This run uses the IHP SG13G2 PDK with a modified .lib file. The gates' delay, capacitance and power values were changed, so the results differ from those of the original IHP SG13G2. The other PDK files (.lef, .gds, wire RC) are unchanged.

[src/rtl/stream_fifo.sv]
// stream_fifo: show-ahead circular-buffer FIFO between two peek/consume
// streams. Ports: clock, reset (async, active-low), in_canPeek/in_peek/
// in_consume_en (upstream), out_canPeek/out_peek/out_consume_en
// (downstream). Optional macro STREAM_FIFO_LEVEL_EN adds output
// level [DEPTH_LOG2:0] = current occupancy.
module stream_fifo #(
  parameter int WIDTH      = 8,
  parameter int DEPTH_LOG2 = 4
) (
  input  logic             clock,
  input  logic             reset,
  input  logic             in_canPeek,
  input  logic [WIDTH-1:0] in_peek,
  output logic             in_consume_en,
  output logic             out_canPeek,
  output logic [WIDTH-1:0] out_peek,
  input  logic             out_consume_en
`ifdef STREAM_FIFO_LEVEL_EN
  ,
  output logic [DEPTH_LOG2:0] level
`endif
);

  localparam int DEPTH = 1 << DEPTH_LOG2;
  localparam logic [DEPTH_LOG2:0] PTR_ONE =
    {{DEPTH_LOG2{1'b0}}, 1'b1};

  logic [WIDTH-1:0] mem [DEPTH];

  // Extra MSB is the wrap bit that tells full from empty.
  logic [DEPTH_LOG2:0] wr_ptr;
  logic [DEPTH_LOG2:0] rd_ptr;

  logic empty;
  logic full;
  logic push;
  logic pop;

  assign empty = (wr_ptr == rd_ptr);
  assign full  = (wr_ptr[DEPTH_LOG2] != rd_ptr[DEPTH_LOG2]) &&
                 (wr_ptr[DEPTH_LOG2-1:0] == rd_ptr[DEPTH_LOG2-1:0]);

  // Gated by reset so nothing is taken while reset is held low.
  assign push = in_canPeek & ~full & reset;
  assign pop  = out_consume_en & ~empty;

  assign in_consume_en = push;
  assign out_canPeek   = ~empty;
  assign out_peek      = mem[rd_ptr[DEPTH_LOG2-1:0]];

  always_ff @(posedge clock or negedge reset) begin
    if (!reset) begin
      wr_ptr <= '0;
      rd_ptr <= '0;
    end else begin
      if (push) wr_ptr <= wr_ptr + PTR_ONE;
      if (pop)  rd_ptr <= rd_ptr + PTR_ONE;
    end
  end

  // Storage is not cleared on reset; the pointers alone define contents.
  always_ff @(posedge clock) begin
    if (push) mem[wr_ptr[DEPTH_LOG2-1:0]] <= in_peek;
  end

`ifdef STREAM_FIFO_LEVEL_EN
  assign level = wr_ptr - rd_ptr;
`endif

endmodule

[config.mk]
export PLATFORM = ihp-sg13g2
export DESIGN_NAME = stream_fifo
export DESIGN_NICKNAME = d
export VERILOG_FILES = /design/src/rtl/stream_fifo.sv
export SDC_FILE = /design/constraint.sdc
export NUM_CORES = 1
export LEC_CHECK = 0
export BUFFER_PORTS_ARGS = -buffer_cell sg13g2_buf_2
export CAP_MARGIN = 0
export CELL_PAD_IN_SITES_DETAIL_PLACEMENT = 0
export CELL_PAD_IN_SITES_GLOBAL_PLACEMENT = 1
export CORE_MARGIN = 24
export CORE_UTILIZATION = 51
export CTS_CLUSTER_DIAMETER = 150
export DETAILED_ROUTE_END_ITERATION = 10
export HOLD_SLACK_MARGIN = 0.03
export LIB_FILES = /design/modified/sg13g2_stdcell_typ_1p20V_25C.lib
export MAX_ROUTING_LAYER = Metal4
export PLACE_DENSITY_LB_ADDON = 0.1
export SETUP_SLACK_MARGIN = 0.4
export SLEW_MARGIN = 0
export SYNTH_ARGS = -nofsm -noshare
export SYNTH_HDL_FRONTEND = slang
export SYNTH_SLANG_ARGS = --single-unit
[constraint.sdc]
create_clock -name clock -period 2.1 [get_ports clock]
set_clock_uncertainty 0.15 [all_clocks]
set_input_delay 0.105 -clock clock [delete_from_list [all_inputs] [get_ports clock]]
set_output_delay 0.105 -clock clock [all_outputs]
set_load 0.05 [all_outputs]
[ihp-sg13g2_excerpts/config.mk]
# Excerpt of ihp-sg13g2/config.mk
# A value set with ?= is a default, which the design's own settings replace.
export DONT_USE_CELLS += \
sg13g2_lgcp_1 \
sg13g2_sighold \
sg13g2_slgcp_1 \
sg13g2_dfrbp_2
export IO_PLACER_V ?= Metal2
export IO_PLACER_H ?= Metal3
export MIN_ROUTING_LAYER    ?= Metal2
export MAX_ROUTING_LAYER    ?= Metal5
[ihp-sg13g2_excerpts/tech.lef]
# Excerpt of ihp-sg13g2/lef/sg13g2_tech.lef
LAYER Metal2
  TYPE ROUTING ;
  DIRECTION VERTICAL ;
  PITCH 0.48 ;
  WIDTH 0.20 ;
END Metal2
LAYER Metal3
  TYPE ROUTING ;
  DIRECTION HORIZONTAL ;
  PITCH 0.42 ;
  WIDTH 0.20 ;
END Metal3
LAYER Metal4
  TYPE ROUTING ;
  DIRECTION VERTICAL ;
  PITCH 0.48 ;
  WIDTH 0.20 ;
END Metal4
LAYER Metal5
  TYPE ROUTING ;
  DIRECTION HORIZONTAL ;
  PITCH 0.42 ;
  WIDTH 0.20 ;
END Metal5
# Excerpt of ihp-sg13g2/lef/sg13g2_stdcell.lef
SITE CoreSite
  CLASS CORE ;
  SIZE 0.48 BY 3.78 ;
END CoreSite
[ihp-sg13g2_excerpts/setRC.tcl]
# Excerpt of ihp-sg13g2/setRC.tcl
# kohm/um and pF/um, for estimates until the routed wires are extracted.
set_layer_rc -layer Metal2 -resistance 2.53519E-03 -capacitance 1.69121E-04
set_layer_rc -layer Metal3 -resistance 1.54329E-03 -capacitance 1.82832E-04
set_layer_rc -layer Metal4 -resistance 6.31424E-04 -capacitance 1.66454E-04
set_layer_rc -layer Metal5 -resistance 6.84051E-04 -capacitance 8.57431E-05
set_wire_rc -signal -resistance 2.07259E-03 -capacitance 1.73072E-04
set_wire_rc -clock -resistance 2.48603E-03 -capacitance 1.44812E-04
[ihp-sg13g2_excerpts/modified/cells.lib]
/* modified .lib: these are not the original PDK's values */
/* An excerpt, not the whole library; the values are the modified ones that the flow read. Cells:
   for some kinds of gate, the type with the most total area after synthesis (run 1). It also covers
   part of the worst setup path after synthesis (run 1). Delay tables are given for some arcs of
   that path, cut to the rows and columns near its slews and loads. Of an arc's conditions, only
   those that set its delay on the path are kept. The other tables are samples, cut to their first
   index points. Everything else is left out. */
/* /design/modified/sg13g2_stdcell_typ_1p20V_25C.lib (modified) */
library (sg13g2_stdcell_typ_1p20V_25C) {
  delay_model : table_lookup;
  capacitive_load_unit (1,pf);
  leakage_power_unit : "1pW";
  time_unit : "1ns";
  voltage_unit : "1V";
  input_threshold_pct_fall : 50;
  input_threshold_pct_rise : 50;
  nom_voltage : 1.2;
  output_threshold_pct_fall : 50;
  output_threshold_pct_rise : 50;
  slew_lower_threshold_pct_fall : 20;
  slew_lower_threshold_pct_rise : 20;
  slew_upper_threshold_pct_fall : 80;
  slew_upper_threshold_pct_rise : 80;
  power_lut_template (POWER_7x7ds1) {
    variable_1 : input_transition_time;
    variable_2 : total_output_net_capacitance;
  }
  lu_table_template (TIMING_DELAY_7x7ds1) {
    variable_1 : input_net_transition;
    variable_2 : total_output_net_capacitance;
  }
  power_lut_template (passive_POWER_7x1ds1) {
    variable_1 : input_transition_time;
  }
  cell (sg13g2_a22oi_1) {
    area : 10.8486;
    cell_leakage_power : 74.9871;
    pin (Y) {
      direction : "output";
      function : "!((A1*A2)+(B1*B2))";
      timing () {
        related_pin : "A1";
        timing_sense : negative_unate;
        timing_type : combinational;
        cell_rise (TIMING_DELAY_7x7ds1) {
          index_1 ("0.0186, 0.0966, 0.174");
          index_2 ("0.001, 0.0234, 0.039");
          values ( \
            "0.0589421, 0.202249, 0.300558", \
            "0.0894105, 0.238553, 0.337268", \
            "0.107529, 0.268771, 0.368369" \
          );
        }
      }
    }
    pin (A1) {
      direction : "input";
      capacitance : 0.00294843;
      rise_capacitance : 0.00292654;
      fall_capacitance : 0.00297032;
    }
    pin (A2) {
      direction : "input";
      capacitance : 0.00294091;
      rise_capacitance : 0.00298971;
      fall_capacitance : 0.00289211;
    }
    pin (B1) {
      direction : "input";
      capacitance : 0.00288598;
      rise_capacitance : 0.0030163;
      fall_capacitance : 0.00275567;
    }
    pin (B2) {
      direction : "input";
      capacitance : 0.00286462;
      rise_capacitance : 0.00292485;
      fall_capacitance : 0.0028044;
    }
  }
  cell (sg13g2_and2_1) {
    area : 9.072;
    cell_leakage_power : 57.7962;
    pin (X) {
      direction : "output";
      function : "(A*B)";
    }
    pin (A) {
      direction : "input";
      capacitance : 0.00241543;
      rise_capacitance : 0.00241715;
      fall_capacitance : 0.0024137;
    }
    pin (B) {
      direction : "input";
      capacitance : 0.00240931;
      rise_capacitance : 0.00246002;
      fall_capacitance : 0.0023586;
    }
  }
  cell (sg13g2_and4_1) {
    area : 14.5152;
    pin (X) {
      direction : "output";
      function : "(A*B*C*D)";
      timing () {
        related_pin : "D";
        timing_sense : positive_unate;
        timing_type : combinational;
        cell_rise (TIMING_DELAY_7x7ds1) {
          index_1 ("0.0966, 0.174");
          index_2 ("0.001, 0.0234");
          values ( \
            "0.221257, 0.331119", \
            "0.248354, 0.359597" \
          );
        }
      }
    }
    pin (A) {
      direction : "input";
      capacitance : 0.00225128;
      rise_capacitance : 0.00223858;
      fall_capacitance : 0.00226398;
    }
    pin (B) {
      direction : "input";
      capacitance : 0.002371;
      rise_capacitance : 0.00240375;
      fall_capacitance : 0.00233824;
    }
    pin (C) {
      direction : "input";
      capacitance : 0.00236663;
      rise_capacitance : 0.00240822;
      fall_capacitance : 0.00232504;
    }
    pin (D) {
      direction : "input";
      capacitance : 0.00237419;
      rise_capacitance : 0.00242475;
      fall_capacitance : 0.00232362;
    }
  }
  cell (sg13g2_buf_16) {
    area : 45.36;
    pin (X) {
      direction : "output";
      function : "A";
      timing () {
        related_pin : "A";
        timing_sense : positive_unate;
        timing_type : combinational;
        cell_rise (TIMING_DELAY_7x7ds1) {
          index_1 ("0.0966, 0.174");
          index_2 ("0.001, 0.3744");
          values ( \
            "0.0945461, 0.170464", \
            "0.119206, 0.19716" \
          );
        }
      }
    }
    pin (A) {
      direction : "input";
      capacitance : 0.0175614;
      rise_capacitance : 0.0178559;
      fall_capacitance : 0.0172669;
    }
  }
  cell (sg13g2_buf_8) {
    area : 23.5872;
    cell_leakage_power : 491.81;
    pin (X) {
      direction : "output";
      function : "A";
    }
    pin (A) {
      direction : "input";
      capacitance : 0.00882275;
      rise_capacitance : 0.00897012;
      fall_capacitance : 0.0086754;
    }
  }
  cell (sg13g2_dfrbpq_1) {
    area : 48.9888;
    cell_leakage_power : 290.994;
    pin (Q) {
      direction : "output";
      function : "IQ";
      timing () {
        related_pin : "CLK";
        timing_sense : non_unate;
        timing_type : rising_edge;
        cell_rise (TIMING_DELAY_7x7ds1) {
          index_1 ("0.0186, 0.0966");
          index_2 ("0.001, 0.0234");
          values ( \
            "0.242284, 0.343412", \
            "0.300519, 0.402538" \
          );
        }
      }
    }
    pin (CLK) {
      direction : "input";
      capacitance : 0.00213265;
      rise_capacitance : 0.0022864;
      fall_capacitance : 0.00195328;
      internal_power () {
        rise_power (passive_POWER_7x1ds1) {
          index_1 ("0.0186, 0.0966, 0.174");
          values ( \
            "0.0104945, 0.0101275, 0.0101526" \
          );
        }
      }
    }
    pin (D) {
      direction : "input";
      capacitance : 0.00109311;
      rise_capacitance : 0.00108534;
      fall_capacitance : 0.00110088;
    }
    pin (RESET_B) {
      direction : "input";
      capacitance : 0.00391673;
      rise_capacitance : 0.00392437;
      fall_capacitance : 0.00391035;
    }
    ff (IQ,IQN) {
      clear : "RESET_B'";
      clocked_on : "CLK";
      next_state : "D";
    }
  }
  cell (sg13g2_inv_8) {
    area : 18.144;
    cell_leakage_power : 186.407;
    pin (Y) {
      direction : "output";
      function : "!(A)";
      timing () {
        related_pin : "A";
        timing_sense : negative_unate;
        timing_type : combinational;
        cell_rise (TIMING_DELAY_7x7ds1) {
          index_1 ("0.0186, 0.0966, 0.174");
          index_2 ("0.001, 0.1872, 0.312");
          values ( \
            "0.0189448, 0.0981684, 0.148573", \
            "0.0348575, 0.147337, 0.199781", \
            "0.0424598, 0.186369, 0.244904" \
          );
        }
      }
    }
    pin (A) {
      direction : "input";
      capacitance : 0.0197566;
      rise_capacitance : 0.0201098;
      fall_capacitance : 0.0194034;
    }
  }
  cell (sg13g2_mux4_1) {
    area : 38.1024;
    cell_leakage_power : 176.691;
    pin (X) {
      direction : "output";
      function : "(A0*(!S0*!S1))+(A1*(S0*!S1))+(A2*(!S0*S1))+(A3*(S0*S1))";
      timing () {
        related_pin : "A0";
        timing_sense : positive_unate;
        timing_type : combinational;
        cell_rise (TIMING_DELAY_7x7ds1) {
          index_1 ("0.0186, 0.0966, 0.174");
          index_2 ("0.001, 0.0234");
          values ( \
            "0.174616, 0.275812", \
            "0.216466, 0.317834", \
            "0.251464, 0.354035" \
          );
        }
      }
      internal_power () {
        related_pin : "S1";
        rise_power (POWER_7x7ds1) {
          index_1 ("0.0186, 0.0966");
          index_2 ("0.001, 0.0234");
          values ( \
            "0.0107085, 0.0111394", \
            "0.011131, 0.0116529" \
          );
        }
      }
    }
    pin (A0) {
      direction : "input";
      capacitance : 0.00300499;
      rise_capacitance : 0.00305195;
      fall_capacitance : 0.00295803;
    }
    pin (A1) {
      direction : "input";
      capacitance : 0.00298052;
      rise_capacitance : 0.00302459;
      fall_capacitance : 0.00293646;
    }
    pin (A2) {
      direction : "input";
      capacitance : 0.00300353;
      rise_capacitance : 0.00304862;
      fall_capacitance : 0.00295844;
    }
    pin (A3) {
      direction : "input";
      capacitance : 0.00307023;
      rise_capacitance : 0.00311406;
      fall_capacitance : 0.0030264;
    }
    pin (S0) {
      direction : "input";
      capacitance : 0.00890868;
      rise_capacitance : 0.0106171;
      fall_capacitance : 0.00720025;
    }
    pin (S1) {
      direction : "input";
      capacitance : 0.00541949;
      rise_capacitance : 0.00547916;
      fall_capacitance : 0.00535982;
    }
  }
  cell (sg13g2_nand2_1) {
    area : 7.2576;
    cell_leakage_power : 30.8733;
    pin (Y) {
      direction : "output";
      function : "!(A*B)";
      timing () {
        related_pin : "B";
        timing_sense : negative_unate;
        timing_type : combinational;
        cell_fall (TIMING_DELAY_7x7ds1) {
          index_1 ("0.0186, 0.0966");
          index_2 ("0.039, 0.0648, 0.108");
          values ( \
            "0.186103, 0.288204, 0.459243", \
            "0.222642, 0.324996, 0.496058" \
          );
        }
      }
    }
    pin (A) {
      direction : "input";
      capacitance : 0.00219331;
      rise_capacitance : 0.00222501;
      fall_capacitance : 0.00216161;
    }
    pin (B) {
      direction : "input";
      capacitance : 0.00226337;
      rise_capacitance : 0.00235298;
      fall_capacitance : 0.00217375;
    }
  }
  cell (sg13g2_nor3_1) {
    area : 9.072;
    cell_leakage_power : 52.2963;
    pin (Y) {
      direction : "output";
      function : "!(A+B+C)";
      timing () {
        related_pin : "A";
        timing_sense : negative_unate;
        timing_type : combinational;
        cell_rise (TIMING_DELAY_7x7ds1) {
          index_1 ("0.0186, 0.0966, 0.174");
          index_2 ("0.001, 0.0234, 0.039");
          values ( \
            "0.109776, 0.394111, 0.589363", \
            "0.146346, 0.433267, 0.629131", \
            "0.168556, 0.464297, 0.660467" \
          );
        }
      }
    }
    pin (A) {
      direction : "input";
      capacitance : 0.00322175;
      rise_capacitance : 0.00317804;
      fall_capacitance : 0.00326545;
    }
    pin (B) {
      direction : "input";
      capacitance : 0.00323382;
      rise_capacitance : 0.00322354;
      fall_capacitance : 0.00324411;
    }
    pin (C) {
      direction : "input";
      capacitance : 0.00310167;
      rise_capacitance : 0.00318451;
      fall_capacitance : 0.00301883;
    }
  }
  cell (sg13g2_o21ai_1) {
    area : 9.072;
    cell_leakage_power : 77.2504;
    pin (Y) {
      direction : "output";
      function : "!((A1+A2)*B1)";
      timing () {
        related_pin : "A1";
        timing_sense : negative_unate;
        timing_type : combinational;
        cell_rise (TIMING_DELAY_7x7ds1) {
          index_1 ("0.0186, 0.0966");
          index_2 ("0.001, 0.0234, 0.039");
          values ( \
            "0.106946, 0.357803, 0.529574", \
            "0.152557, 0.409651, 0.581875" \
          );
        }
      }
      internal_power () {
        related_pin : "B1";
        rise_power (POWER_7x7ds1) {
          index_1 ("0.0186, 0.0966");
          index_2 ("0.001, 0.0234");
          values ( \
            "0.00195054, 0.00254204", \
            "0.0017739, 0.00227019" \
          );
        }
      }
    }
    pin (A1) {
      direction : "input";
      capacitance : 0.00273096;
      rise_capacitance : 0.00280599;
      fall_capacitance : 0.00265593;
    }
    pin (A2) {
      direction : "input";
      capacitance : 0.00270589;
      rise_capacitance : 0.00285731;
      fall_capacitance : 0.00255446;
    }
    pin (B1) {
      direction : "input";
      capacitance : 0.0025998;
      rise_capacitance : 0.00267269;
      fall_capacitance : 0.00252691;
    }
  }
  cell (sg13g2_or2_1) {
    area : 9.072;
    cell_leakage_power : 78.1286;
    pin (X) {
      direction : "output";
      function : "(A+B)";
      timing () {
        related_pin : "A";
        timing_sense : positive_unate;
        timing_type : combinational;
        cell_rise (TIMING_DELAY_7x7ds1) {
          index_1 ("0.0186, 0.0966");
          index_2 ("0.001, 0.0234");
          values ( \
            "0.049039, 0.106437", \
            "0.0813714, 0.139224" \
          );
        }
      }
    }
    pin (A) {
      direction : "input";
      capacitance : 0.00182687;
      rise_capacitance : 0.00181988;
      fall_capacitance : 0.00183386;
    }
    pin (B) {
      direction : "input";
      capacitance : 0.00169987;
      rise_capacitance : 0.00173823;
      fall_capacitance : 0.0016615;
    }
  }
  cell (sg13g2_tiehi) {
    area : 7.2576;
    cell_leakage_power : 36.5816;
    pin (L_HI) {
      direction : "output";
      function : "1";
    }
  }
  cell (sg13g2_xnor2_1) {
    area : 14.5152;
    cell_leakage_power : 124.651;
    pin (Y) {
      direction : "output";
      function : "!(A^B)";
      timing () {
        related_pin : "B";
        timing_sense : positive_unate;
        timing_type : combinational;
        when : "A";
        cell_rise (TIMING_DELAY_7x7ds1) {
          index_1 ("0.0186, 0.0966, 0.174");
          index_2 ("0.001, 0.0234, 0.039");
          values ( \
            "0.0980235, 0.19425, 0.255894", \
            "0.144477, 0.242873, 0.30509", \
            "0.175218, 0.274902, 0.337416" \
          );
        }
      }
    }
    pin (A) {
      direction : "input";
      capacitance : 0.0059591;
      rise_capacitance : 0.00599428;
      fall_capacitance : 0.00592392;
    }
    pin (B) {
      direction : "input";
      capacitance : 0.00539361;
      rise_capacitance : 0.00541619;
      fall_capacitance : 0.00537103;
    }
  }
}
The following results are with the modified .lib, not the original.
Yosys cells after proc, flatten, opt, wreduce, memory -nomap -nowiden
Memories as Yosys holds them, arrays and structs flattened.
Cells that the tools add are included.

storage, ports and cells
  bits in writable memories = 128
  flip-flop bits (word level) = 10
  memories = 1
  output and inout port bits = 10
  latch bits = 0
  bits in read-only memories = 0
  word-level logic and storage cells = 16

memories
  memory  words  bits a word  rd ports  clocked after memory_dff  wr ports  RTL line  text
  mem     16     8            1         0                         1         28        logic [WIDTH-1:0] mem [DEPTH];

operators by class
  equality and inequality tests = 3
  multiply operators = 0
  reduce and logical (&&, ||, !) cells = 1
  multiplexer cells = 2
  shift operators = 0
  add/sub/neg operators = 2
  div/mod/pow operators = 0
  bitwise logic cells = 5
  $lt $le $gt $ge = 0

operators with widths
  cell                 number
  $add 5x1->5 const B  2
  $eq 5x5->1           1
  $eq 4x4->1           1
  $and 1x1->1          3
  $mux 1               2
  $not 1->1            2
  $logic_and 1x1->1    1
  $ne 1x1->1           1

Depth between registers and ports, before layout
Gate-level depths: netlist (run 1).

  depth in word-level cells = 7
  mapped depth = 9

Least setup slack after synthesis (run 1)
Ideal clock, no wire load.

  path kind = reg-to-reg
  from = register rd_ptr[0]
  to = register rd_ptr[1]
  required time = 1.734 ns
  cell stages (with the launch flop) = 7
  buffers on the path = 1
  setup slack = 0.357 ns
  period minus slack after synthesis = 1.743 ns
  arrival time = 1.377 ns
  cell sequence = dfrbpq_1 -> buf_16 -> xnor2_1 -> and4_1 -> nand2_1 -> nand3_1 -> xnor2_1

on the way
  cells in the longest elaborated chain, start to end = 3
  elaborated cells between the ends (all ways) = 4
  classes of those cells = add/sub: 1; eq/ne: 1; bitwise: 2

ends and longest elaborated chain
  what                    RTL line  text
  from (decl)             32        logic [DEPTH_LOG2:0] rd_ptr;
  from (signal assigned)  57        if (pop) rd_ptr <= rd_ptr + PTR_ONE;
  $eq 5x5->1              39        assign empty = (wr_ptr == rd_ptr);
  $not 1->1               n/a
  named net out_canPeek   15        output logic out_canPeek,
  $and 1x1->1             45        assign pop = out_consume_en & ~empty;

The timed path passes the listed nets, and every way through them passes these cells.
A chain may end at the register's enable or synchronous reset.

Worst setup path after layout (run 1)
  from = register rd_ptr[0]
  to = memory mem[3][1]

on the way
  cells in the longest elaborated chain, start to end = 7

ends and longest elaborated chain
  what                          RTL line  text
  $eq 4x4->1                    41        (wr_ptr[DEPTH_LOG2-1:0] == rd_ptr[DEPTH_LOG2-1:0]);
  $logic_and 1x1->1             40        assign full = (wr_ptr[DEPTH_LOG2] != rd_ptr[DEPTH_LOG2]) &&
  $not 1->1                     44        assign push = in_canPeek & ~full & reset;
  $and 1x1->1 (2 in a row)      44
  $mux 1                        63        if (push) mem[wr_ptr[DEPTH_LOG2-1:0]] <= in_peek;
  $mux 1 (not written as such)  63
  to (decl)                     28

No other way between the ends.

Use of the excerpt's cells after synthesis (run 1)
cells by type
  library cell                   number  area of all instances (µm²)
  dfrbpq_1                       138     6760.5
  o21ai_1                        142     1288.2
  mux4_1                         32      1219.3
  nand2_1                        136     987.0
  buf_8                          13      306.6
  xnor2_1                        13      188.7
  a22oi_1                        16      173.6
  nor3_1                         13      117.9
  or2_1                          7       63.5
  buf_16                         1       45.4
  and2_1                         2       18.1
  inv_8                          1       18.1
  and4_1                         1       14.5
  tiehi                          1       7.3
  types not in the excerpt (14)  95      930.8
  total                          611     12139.5

Cell delays on the worst setup path before layout (run 1)
Ideal clock, no wire load.

start of the path
  path kind = reg-to-reg
  launch clock arrival = 0.0000 ns

arc by arc
  library cell  timing arc  edges       slew at the input (ns)  fanout  load capacitance (pF)  cell delay (ns)  arrival at the output (ns)
  dfrbpq_1      CLK->Q      rise->rise  0.0000                  1       0.0179                 0.3043           0.3043
  buf_16        A->X        rise->rise  0.1269                  9       0.0587                 0.1160           0.4204
  xnor2_1       A->Y        rise->rise  0.0336                  2       0.0048                 0.1302           0.5506
  and4_1        D->X        rise->rise  0.1111                  3       0.0075                 0.2582           0.8088
  nand2_1       B->Y        rise->fall  0.0750                  6       0.0610                 0.2997           1.1085
  nand3_1       C->Y        fall->rise  0.3348                  1       0.0054                 0.1249           1.2334
  xnor2_1       B->Y        rise->rise  0.0953                  1       0.0011                 0.1441           1.3774

at the end point
  arrival time = 1.3774 ns
  required time = 1.7343 ns
  setup slack = 0.3569 ns

The following results are with the modified .lib, not the original.
==> results of run 1 <==
[synth_stat cells, drive strengths merged]
cell / n
buf: 64
xor2: 3
o21ai: 142
mux4: 32
nor2b: 6
nor3: 13
or2: 7
a21o: 1
or4: 1
and3: 1
a22oi: 16
and2: 2
nand3: 3
nand2: 144
tiehi: 1
inv: 1
nor2: 6
xnor2: 13
dfrbpq: 138
nand4: 3
and4: 1
mux2: 8
nand2b: 5
[cell usage in the layout (no fill, tap or decap)]
cell type        n
nand3_1          3
o21ai_1        142
buf_2           30
nand4_1          3
and2_1           2
buf_16          23
tiehi          128
inv_8            1
mux2_1           8
mux4_1          32
buf_4           21
nor3_1          13
nor2_2           1
a21o_2           1
xor2_1           3
and4_1           1
nand2_2        129
and3_1           1
or4_1            1
buf_1           54
dfrbpq_2         7
nand2b_1         5
a22oi_1         16
dfrbpq_1       131
or2_1            6
or2_2            1
nand2_1         15
buf_8           79
nor2b_1          6
nor2_1           5
xnor2_1         13
dlygate4sd3_1   11
[sequential cells by signal (all words and copies together), names as in the netlist]
name,count
mem,128
rd_ptr,5
wr_ptr,5
[timing repair]
action	4_1_cts	5_1_grt
pin swaps	126	54
setup buffers	40	23
gates resized for setup	237	52
hold buffers	11	0
hold endpoints to repair	127	0
endpoints found under the setup margin	141	145
[kinds of logic after synthesis]
kind of cell / synth area share, %
AND/OR/NAND/NOR: 12.5
AO/OA/AOI/OAI: 12.2
flip-flops: 55.7
buffers and inverters: 6.43
multiplexers: 11.2
XOR/XNOR: 1.91
other: 0.0598
[worst paths after layout]
path,start,endpoint,cells after the start
setup / recovery,rd_ptr[0],mem[3][1],10
hold / removal,reset,wr_ptr[4],2
setup reg to reg,rd_ptr[0],mem[3][1],10
hold reg to reg,mem[13][7],mem[13][7],2
max in group asynchronous,reset,rd_ptr[0],3
min in group clock,out_consume_en,rd_ptr[0],4
[final cells by class]
type	count	area, um2
clock buffers	59	1580
tie cells	128	929
repair buffers	159	2480
fillers	958	6480
inverters	1	18.1
flip-flops and latches	138	6770
multi-input cells	407	5040
[per-layer routing]
| layer | part of all wire [%] | wire length, um | vias to the layer above | GRT usage, % |
|---|---|---|---|---|
| Metal2 | 52 | 13800 | 2562 | 20.9 |
| Metal5 | 0 | 0 | - | - |
| Metal4 | 4.4 | 1180 | 0 | 0.0425 |
| Metal3 | 44 | 11700 | 123 | 14.0 |
| Metal1 | - | - | 2696 | - |
[power by group through the flow]
stage	logic (mW)	clock network (mW)	registers, mW
floorplan	2.97	0	5.28
global placement	3.58	0	5.41
detailed placement	3.62	0	5.44
CTS	4.54	3.67	5.48
global route	5.18	3.80	5.59
finish	4.88	3.65	5.52
==> flow_metrics.env, run 1 <==
export IMPL_dp_cells=759
export IMPL_die_h_um=202
export IMPL_violations="max-fanout violations"
export IMPL_status="finished with violations"
export IMPL_ant_nets=0
export IMPL_cts_tree="built"
export IMPL_finalPower_mw=14.0
export IMPL_finalHoldWorstSlack_ns=0.184
export IMPL_final_cell_area_mm2=0.0168
export IMPL_syn_mean_instance_area_um2=19.9
export IMPL_setup_violations=0
export IMPL_drv_fanout=1
export IMPL_place_ws_ns=0.0966
export IMPL_placed_cell_area_mm2=0.0130
export IMPL_htree_num_levels=5
export IMPL_critical_path_arrival_ns=1.90
export IMPL_tightest_slew_ns=0.298
export IMPL_hold_path_class="in -> async"
export IMPL_grt_util_all_layers_pct=11.9
export IMPL_yosys_area_top_type="dfrbpq_1"
export IMPL_synth_cells=611
export IMPL_layout_drive_gt1_share_pct=32.8
export IMPL_vias=5381
export IMPL_final_nets=896
export IMPL_finalMaxSlewViolations=0
export IMPL_path_cells="buf_2, xnor2_1, and4_1, a21o_2, inv_8, buf_8, buf_8, nand2_2, buf_8, o21ai_1"
export IMPL_die_w_um=202
export IMPL_drt_wl_total_um=26700
export IMPL_grt_setup_unrepaired="yes"
export IMPL_fin_tns_setup_ns=0
export IMPL_slowest_stage="dfrbpq_2"
export IMPL_grt_overflow=0
export IMPL_start_util_pct=52.1
export IMPL_setup_slack_ns=0.193
export IMPL_core_mm2=0.0233
export IMPL_yosysTopAreaCellShare_pct=55.7
export IMPL_utilization_pct=72.2
export IMPL_diodes=0
export IMPL_path_class="reg -> reg"
export IMPL_crit_top_cell="buf_8"
export IMPL_drc=0
export IMPL_critPathMaxFanout=7
export IMPL_p_per_area_mw_per_mm2=836
export IMPL_syn_to_final_growth_pct=38.5
export IMPL_globalplace_congestion=0.590
export IMPL_final_hold_viol_count=0
export IMPL_cp_end_kind="flop"
export IMPL_cts_buffers=49
export IMPL_pwr_share_clk_pct=26.0
export IMPL_instances_no_fill=892
export IMPL_seq_area_frac_synth_pct=55.7
export IMPL_yosys_warnings=1
export IMPL_p_int_mw=10.6
export IMPL_synth_cell_types=28
export IMPL_cp_buffers_inverters=5
export IMPL_first_pass_iters=4
export IMPL_dpl_hpwl_um=17400
export IMPL_relSlewSlack_pct=88.1
export IMPL_ir_drop_v=0.0167
export IMPL_grt_pass1_vias=5496
export IMPL_startpoint_type="flop"
export IMPL_wire_per_inst_um=29.9
export IMPL_r2r_slack_ns=0.19
export IMPL_grt_max_degree=17
export IMPL_fmax_mhz=524
export IMPL_clkSlewWorstSetupHoldPaths_ns=0.03
export IMPL_cpPeakStageDelay_ns=0.29
export IMPL_drt_initial_drc_count=343
export IMPL_swShare_pct=24.4
export IMPL_cp_top_family="buffers and inverters"
export IMPL_required_ns=2.09
export IMPL_period_minus_slack_ns=1.91
export IMPL_synth_area_leaders="dfrbpq_1 (56%), o21ai_1 (11%), mux4_1 (10%)"
export IMPL_row_count=40
export IMPL_max_cap_viol_count=0
export IMPL_clockBufferDepth=3
export IMPL_io_pins=22
export IMPL_grt_antenna_before_repair=0
export IMPL_tap_cells=0
export IMPL_p_seq_share_pct=39.3
export IMPL_cts_sinks=138
export IMPL_grt_first_pass_wirelength_um=39500
export IMPL_finalCritPeriodShare_pct=90.8
export IMPL_pwr_share_comb_pct=34.7
export IMPL_netlist_area_mm2=0.0121
export IMPL_power_leakage_nw=351
export IMPL_power_switching_mw=3.43
export IMPL_cts_root_buffer="buf_8"
export IMPL_vias_per_cell=6.03
export IMPL_clock_latency_ns=0.38
export IMPL_die_area_mm2=0.0409
export IMPL_synth_seq_cells=138
export IMPL_port_buffers=21
(Power assumes the default switching activity.)
==> run 2, diff against run 1 <==
==> constraint.sdc (replaced) <==
create_clock -name clock -period 2.1 [get_ports clock]
set_clock_uncertainty 0.15 [all_clocks]
set_input_delay 0 -clock clock [delete_from_list [all_inputs] [get_ports clock]]
set_output_delay 0 -clock clock [all_outputs]
set_load 0.05 [all_outputs]
The following results are with the modified .lib, not the original.
==> run 2 against run 1 <==
Effect of this change: the flow still finishes with violations (max-fanout violations); sequential share of layout area rose by 1.9 points; highest routed layer unchanged; first-iteration DRC count is 25% lower; register-to-register slack better by 0.07 ns; total power is 3.6% lower; combinational power fell by 8.2%; via count shrank 3.4%; maximum frequency grew 3.7%; global-route usage decreased by 0.72 points; critical path type unchanged; cell area decreased by 4.4%; largest cell class unchanged; clock power about the same; critical path depth down 1.
==> flow_metrics.env, run 2 (synthesized netlist as in run 1, its figures left out) <==
export IMPL_cp_startpoint="wr_ptr[3]"
export IMPL_final_nets=877
export IMPL_ant_nets=0
export IMPL_drc=0
export IMPL_path_class="reg -> reg"
export IMPL_grt_antenna_before_repair=0
export IMPL_fill_cells=1019
export IMPL_wl_metal4_um=678
export IMPL_cp_end_kind="flop"
export IMPL_final_cell_area_mm2=0.0161
export IMPL_cts_tree="built"
export IMPL_ir_drop_v=0.0194
export IMPL_vias_per_cell=5.96
export IMPL_cts_buffers=49
export IMPL_p_seq_share_pct=40.2
export IMPL_wire_per_inst_um=28.6
export IMPL_grt_first_pass_wirelength_um=37700
export IMPL_grt_overflow=0
export IMPL_first_pass_iters=4
export IMPL_r2r_start="wr_ptr[3]"
export IMPL_wl_metal3_um=11300
export IMPL_fin_tns_setup_ns=0
export IMPL_p_per_area_mw_per_mm2=843
export IMPL_crit_path_end="mem[6][6]"
export IMPL_dpl_hpwl_um=17200
export IMPL_violations="max-fanout violations"
export IMPL_drt_initial_drc_count=256
export IMPL_swShare_pct=24.0
export IMPL_layout_common_cells="o21ai_1 (142), dfrbpq_1 (131), tiehi (128)"
export IMPL_row_count=40
export IMPL_placed_cell_area_mm2=0.0130
export IMPL_p_int_mw=10.3
export IMPL_drv_fanout=1
export IMPL_tightest_slew_ns=0.282
export IMPL_power_leakage_nw=368
export IMPL_hold_path_class="in -> reg"
export IMPL_die_w_um=202
export IMPL_core_mm2=0.0233
export IMPL_pwr_share_clk_pct=26.7
export IMPL_relSlewSlack_pct=88.8
export IMPL_grt_pass1_vias=5379
export IMPL_setup_violations=0
export IMPL_finalMaxSlewViolations=0
export IMPL_power_switching_mw=3.24
export IMPL_finalCritPeriodShare_pct=87.6
export IMPL_status="finished with violations"
export IMPL_cts_sinks=138
export IMPL_grt_max_degree=17
export IMPL_period_minus_slack_ns=1.84
export IMPL_wl_metal2_um=13000
export IMPL_clockBufferDepth=3
export IMPL_globalplace_congestion=0.595
export IMPL_htree_num_levels=5
export IMPL_r2r_slack_ns=0.26
export IMPL_worstHoldStart="out_consume_en"
export IMPL_clock_latency_ns=0.38
export IMPL_layout_drive_gt1_share_pct=23.3
export IMPL_cts_root_buffer="buf_8"
export IMPL_tap_cells=0
export IMPL_pwr_share_comb_pct=33.0
export IMPL_fmax_mhz=544
export IMPL_port_buffers=21
export IMPL_drt_wl_total_um=24900
export IMPL_startpoint_type="flop"
export IMPL_critPathMaxFanout=7
export IMPL_max_cap_viol_count=0
export IMPL_syn_to_final_growth_pct=32.4
export IMPL_io_pins=22
export IMPL_required_ns=2.07
export IMPL_diodes=0
export IMPL_vias=5199
export IMPL_final_hold_viol_count=0
export IMPL_start_util_pct=52.1
export IMPL_largest_reg_flops=128
export IMPL_clkSlewWorstSetupHoldPaths_ns=0.02
export IMPL_die_h_um=202
export IMPL_grt_util_all_layers_pct=11.1
export IMPL_critical_path_arrival_ns=1.81
export IMPL_die_area_mm2=0.0409
export IMPL_rr_worst_depth=9
export IMPL_worst_r2r_endpoint="mem[6][6]"
export IMPL_grt_setup_unrepaired="yes"
export IMPL_final_common_cell="o21ai_1"
## run 2: changes by cell type in the layout (fill, tap and decap cells not counted)
cell,delta
buf_1,-5
buf_16,-2
buf_2,+8
buf_4,-7
buf_8,-13
nand2_1,+79
nand2_2,-79
nor2_1,-1
nor2_2,+1
nor2b_1,-2
nor2b_2,+2
## run 2: what timing repair did
action / 4_1_cts / 5_1_grt
resized for setup: 125 / 51
endpoints found under the setup margin: 137 / 140
pin swaps: 53 / 53
hold endpoints to repair: 145 / 0
hold buffers: 11 / 0
setup buffers: 29 / 15
## run 2: power by group through the flow
stage | Combinational, mW | Clock, mW | Sequential [mW]
after CTS | 4.31 | 3.64 | 5.43
after global placement | 3.58 | 0 | 5.39
after floorplan | 2.97 | 0 | 5.28
after detailed placement | 3.64 | 0 | 5.43
after global routing | 4.78 | 3.78 | 5.54
final | 4.48 | 3.62 | 5.45
## run 2: metrics by stage
| step | utilization [%] | setup slack (ns) | hold WS (ns) | instances | power (mW) |
|---|---|---|---|---|---|
| CTS | 67.2 | 0.298 | 0.0727 | 858 | 13.4 |
| floorplan | - | 0.427 | 0.000363 | 738 | 8.25 |
| global route | 69.0 | 0.183 | 0.0882 | 873 | 14.1 |
| detailed placement | 55.9 | 0.0727 | 0.105 | 759 | 9.06 |
| global placement | 55.9 | 0.101 | 0.0985 | 759 | 8.97 |
| finish | 69.0 | 0.261 | 0.102 | 873 | 13.5 |
## run 2: worst max-delay path, cell delays in order, from the launching register on
cell and delay [ns]:
dfrbpq_2 0.30, xnor2_1 0.18, and4_1 0.19, a21o_2 0.20, inv_8 0.06, buf_1 0.08, nand2_2 0.11, buf_2 0.11
buf_8 0.08, o21ai_1 0.13
## run 2: area by class of cell
type                            instances  area [um2]  area share, %
Inverter                                1        18.1          0.113
Tie cell                              128         929           5.78
Multi-Input combinational cell        407        4760           29.6
Timing Repair Buffer                  140        2020           12.5
Sequential cell                       138        6770           42.1
Clock buffer                           59        1580           9.81
## run 2: layer usage
layer   up-vias  global-route usage [%]  part of all wire, %
Metal5        -                       -                    0
Metal4        0                       0                  2.7
Metal3       94                    13.2                   45
Metal2     2455                    19.6                   52
Metal1     2650                       -                    -
## run 2: worst min-delay path by stage
stage                end  slack, ns  depth (start not counted)
2_1_floorplan  rd_ptr[0]     0.0004                          0
3_3_place_gp   rd_ptr[0]        0.1                          3
3_5_place_dp   rd_ptr[0]       0.11                          3
4_1_cts        rd_ptr[0]       0.07                          4
5_1_grt        wr_ptr[1]       0.09                          2
6_report       rd_ptr[0]       0.10                          4
==> run 3, diff against run 2 <==
- CELL_PAD_IN_SITES_DETAIL_PLACEMENT: 0 -> not set
- CELL_PAD_IN_SITES_GLOBAL_PLACEMENT: 1 -> not set
- CORE_UTILIZATION: 51 -> 60
- PLACE_DENSITY: not set -> 0.81
- PLACE_DENSITY_LB_ADDON: 0.1 -> not set
The following results are with the modified .lib, not the original.
==> run 3 against run 2 <==
Effect of this change: the flow finishes with violations (max-fanout violations, negative setup slack); combinational power rose by 18%; die area down 12%; via count rose by 29%.
==> flow_metrics.env, run 3 (synthesized netlist as in run 1, its figures left out) <==
export IMPL_ir_drop_v=0.0112
export IMPL_start_util_pct=62.8
export IMPL_grt_max_degree=17
export IMPL_grt_setup_unrepaired="yes"
export IMPL_slowest_stage="nor2b_1"
export IMPL_final_hold_viol_count=0
export IMPL_globalplace_congestion=0.609
export IMPL_max_cap_viol_count=0
export IMPL_finalMaxSlewViolations=0
export IMPL_r2r_start="wr_ptr[1]"
export IMPL_required_ns=2.01
export IMPL_hold_path_class="in -> async"
export IMPL_grt_pass1_vias=5994
export IMPL_syn_to_final_growth_pct=37.0
export IMPL_path_cells="buf_1, nor2b_1, nand2_2, o21ai_1"
export IMPL_io_pins=22
export IMPL_p_per_area_mw_per_mm2=881
export IMPL_drt_initial_drc_count=876
export IMPL_rr_worst_depth=4
export IMPL_setup_slack_ns=-0.0147
export IMPL_crit_path_end="mem[10][3]"
export IMPL_relSlewSlack_pct=86.5
export IMPL_wl_metal2_um=17400
export IMPL_final_common_cell="o21ai_1"
export IMPL_drt_wl_total_um=37400
export IMPL_drc=0
export IMPL_r2r_slack_ns=-0.01
export IMPL_cts_sinks=138
export IMPL_worst_r2r_endpoint="mem[10][3]"
export IMPL_cts_buffers=49
export IMPL_cp_end_kind="flop"
export IMPL_diodes=0
export IMPL_vias_per_cell=7.39
export IMPL_setup_violations=2
export IMPL_htree_num_levels=5
export IMPL_critical_path_arrival_ns=2.02
export IMPL_grt_antenna_before_repair=0
export IMPL_die_area_mm2=0.0362
export IMPL_drv_fanout=1
export IMPL_startpoint_type="flop"
export IMPL_cp_startpoint="wr_ptr[1]"
export IMPL_violations="max-fanout violations, negative setup slack"
export IMPL_tap_cells=0
export IMPL_layout_drive_gt1_share_pct=24.1
export IMPL_grt_overflow=0
export IMPL_final_nets=908
export IMPL_clock_latency_ns=0.39
export IMPL_finalHoldWorstSlack_ns=0.0730
export IMPL_largest_reg_flops=128
export IMPL_row_count=36
export IMPL_vias=6682
export IMPL_status="finished with violations"
export IMPL_cpPeakStageDelay_ns=0.40
export IMPL_wl_metal4_um=5730
export IMPL_tightest_slew_ns=0.338
export IMPL_core_mm2=0.0193
export IMPL_clockBufferDepth=3
export IMPL_grt_first_pass_wirelength_um=48200
export IMPL_ant_nets=0
export IMPL_port_buffers=21
export IMPL_wire_per_inst_um=41.4
export IMPL_wl_metal3_um=14300
export IMPL_die_h_um=190
export IMPL_path_class="reg -> reg"
export IMPL_die_w_um=190
export IMPL_power_leakage_nw=220
export IMPL_dpl_hpwl_um=16800
export IMPL_cts_tree="built"
export IMPL_first_pass_iters=5
export IMPL_fmax_mhz=473
export IMPL_clkSlewWorstSetupHoldPaths_ns=0.03
export IMPL_period_minus_slack_ns=2.11
export IMPL_grt_util_all_layers_pct=16.6
export IMPL_critPathMaxFanout=8
export IMPL_cts_root_buffer="buf_8"
export IMPL_finalCritPeriodShare_pct=101
export IMPL_place_ws_ns=0.0891
export IMPL_layout_common_cells="o21ai_1 (142), dfrbpq_1 (130), tiehi (128)"
-- run 3: cell type report --
| cell class | instances | area (um2) |
|---|---|---|
| Clock buffer | 59 | 1580 |
| Fill cell | 497 | 2700 |
| Inverter | 1 | 18.1 |
| Multi-Input combinational cell | 407 | 4780 |
| Sequential cell | 138 | 6770 |
| Tie cell | 128 | 929 |
| Timing Repair Buffer | 171 | 2550 |
-- run 3: worst max-delay path, delay by kind of cell, from the launching register on --
kind / cells / cell delay (ns)
compound gates: 1 / 0.40
buf+inv: 1 / 0.21
flops: 1 / 0.32
simple gates: 2 / 0.71
-- run 3: what timing repair did --
item                       CTS  global route
setup endpoints to repair  142           147
hold buffers                11             0
setup buffers               32            45
pin swaps                   57            53
hold endpoints to repair   146             0
gates resized for setup    131            77
-- run 3: how the worst min path moves through the flow --
stage / from / to / slack, ns
2_1_floorplan: reset / rd_ptr[0] / 0.0004
3_3_place_gp: reset / wr_ptr[2] / 0.1
3_5_place_dp: reset / wr_ptr[3] / 0.1
4_1_cts: reset / wr_ptr[3] / 0.08
5_1_grt: reset / wr_ptr[2] / 0.07
6_report: reset / wr_ptr[2] / 0.07
-- run 3: metal layers --
layer   part of all wire (%)  up-vias  GRT usage (%)
Metal1                     -     2735              -
Metal4                    15        0           1.72
Metal3                    38      744           16.4
Metal2                    47     3203           31.7
Metal5                     0        -              -
-- run 3: stage by stage --
step / setup TNS, ns / cells / cell area, um2 / power (mW) / util, %
2_1_floorplan: 0 / 738 / 13100 / 8.25 / -
3_3_place_gp: 0 / 757 / 13000 / 8.86 / 67.1
3_5_place_dp: 0 / 757 / 13000 / 9.01 / 67.1
4_1_cts: 0 / 859 / 15800 / 13.4 / 81.7
5_1_grt: -0.170 / 904 / 16600 / 15.0 / 86.0
6_report: -0.0250 / 904 / 16600 / 14.7 / 86.0
-- run 3: power by group --
group / internal, mW / switching [mW]
Sequential: 5.02 / 0.594
Combinational: 2.86 / 2.44
Clock: 2.73 / 1.01
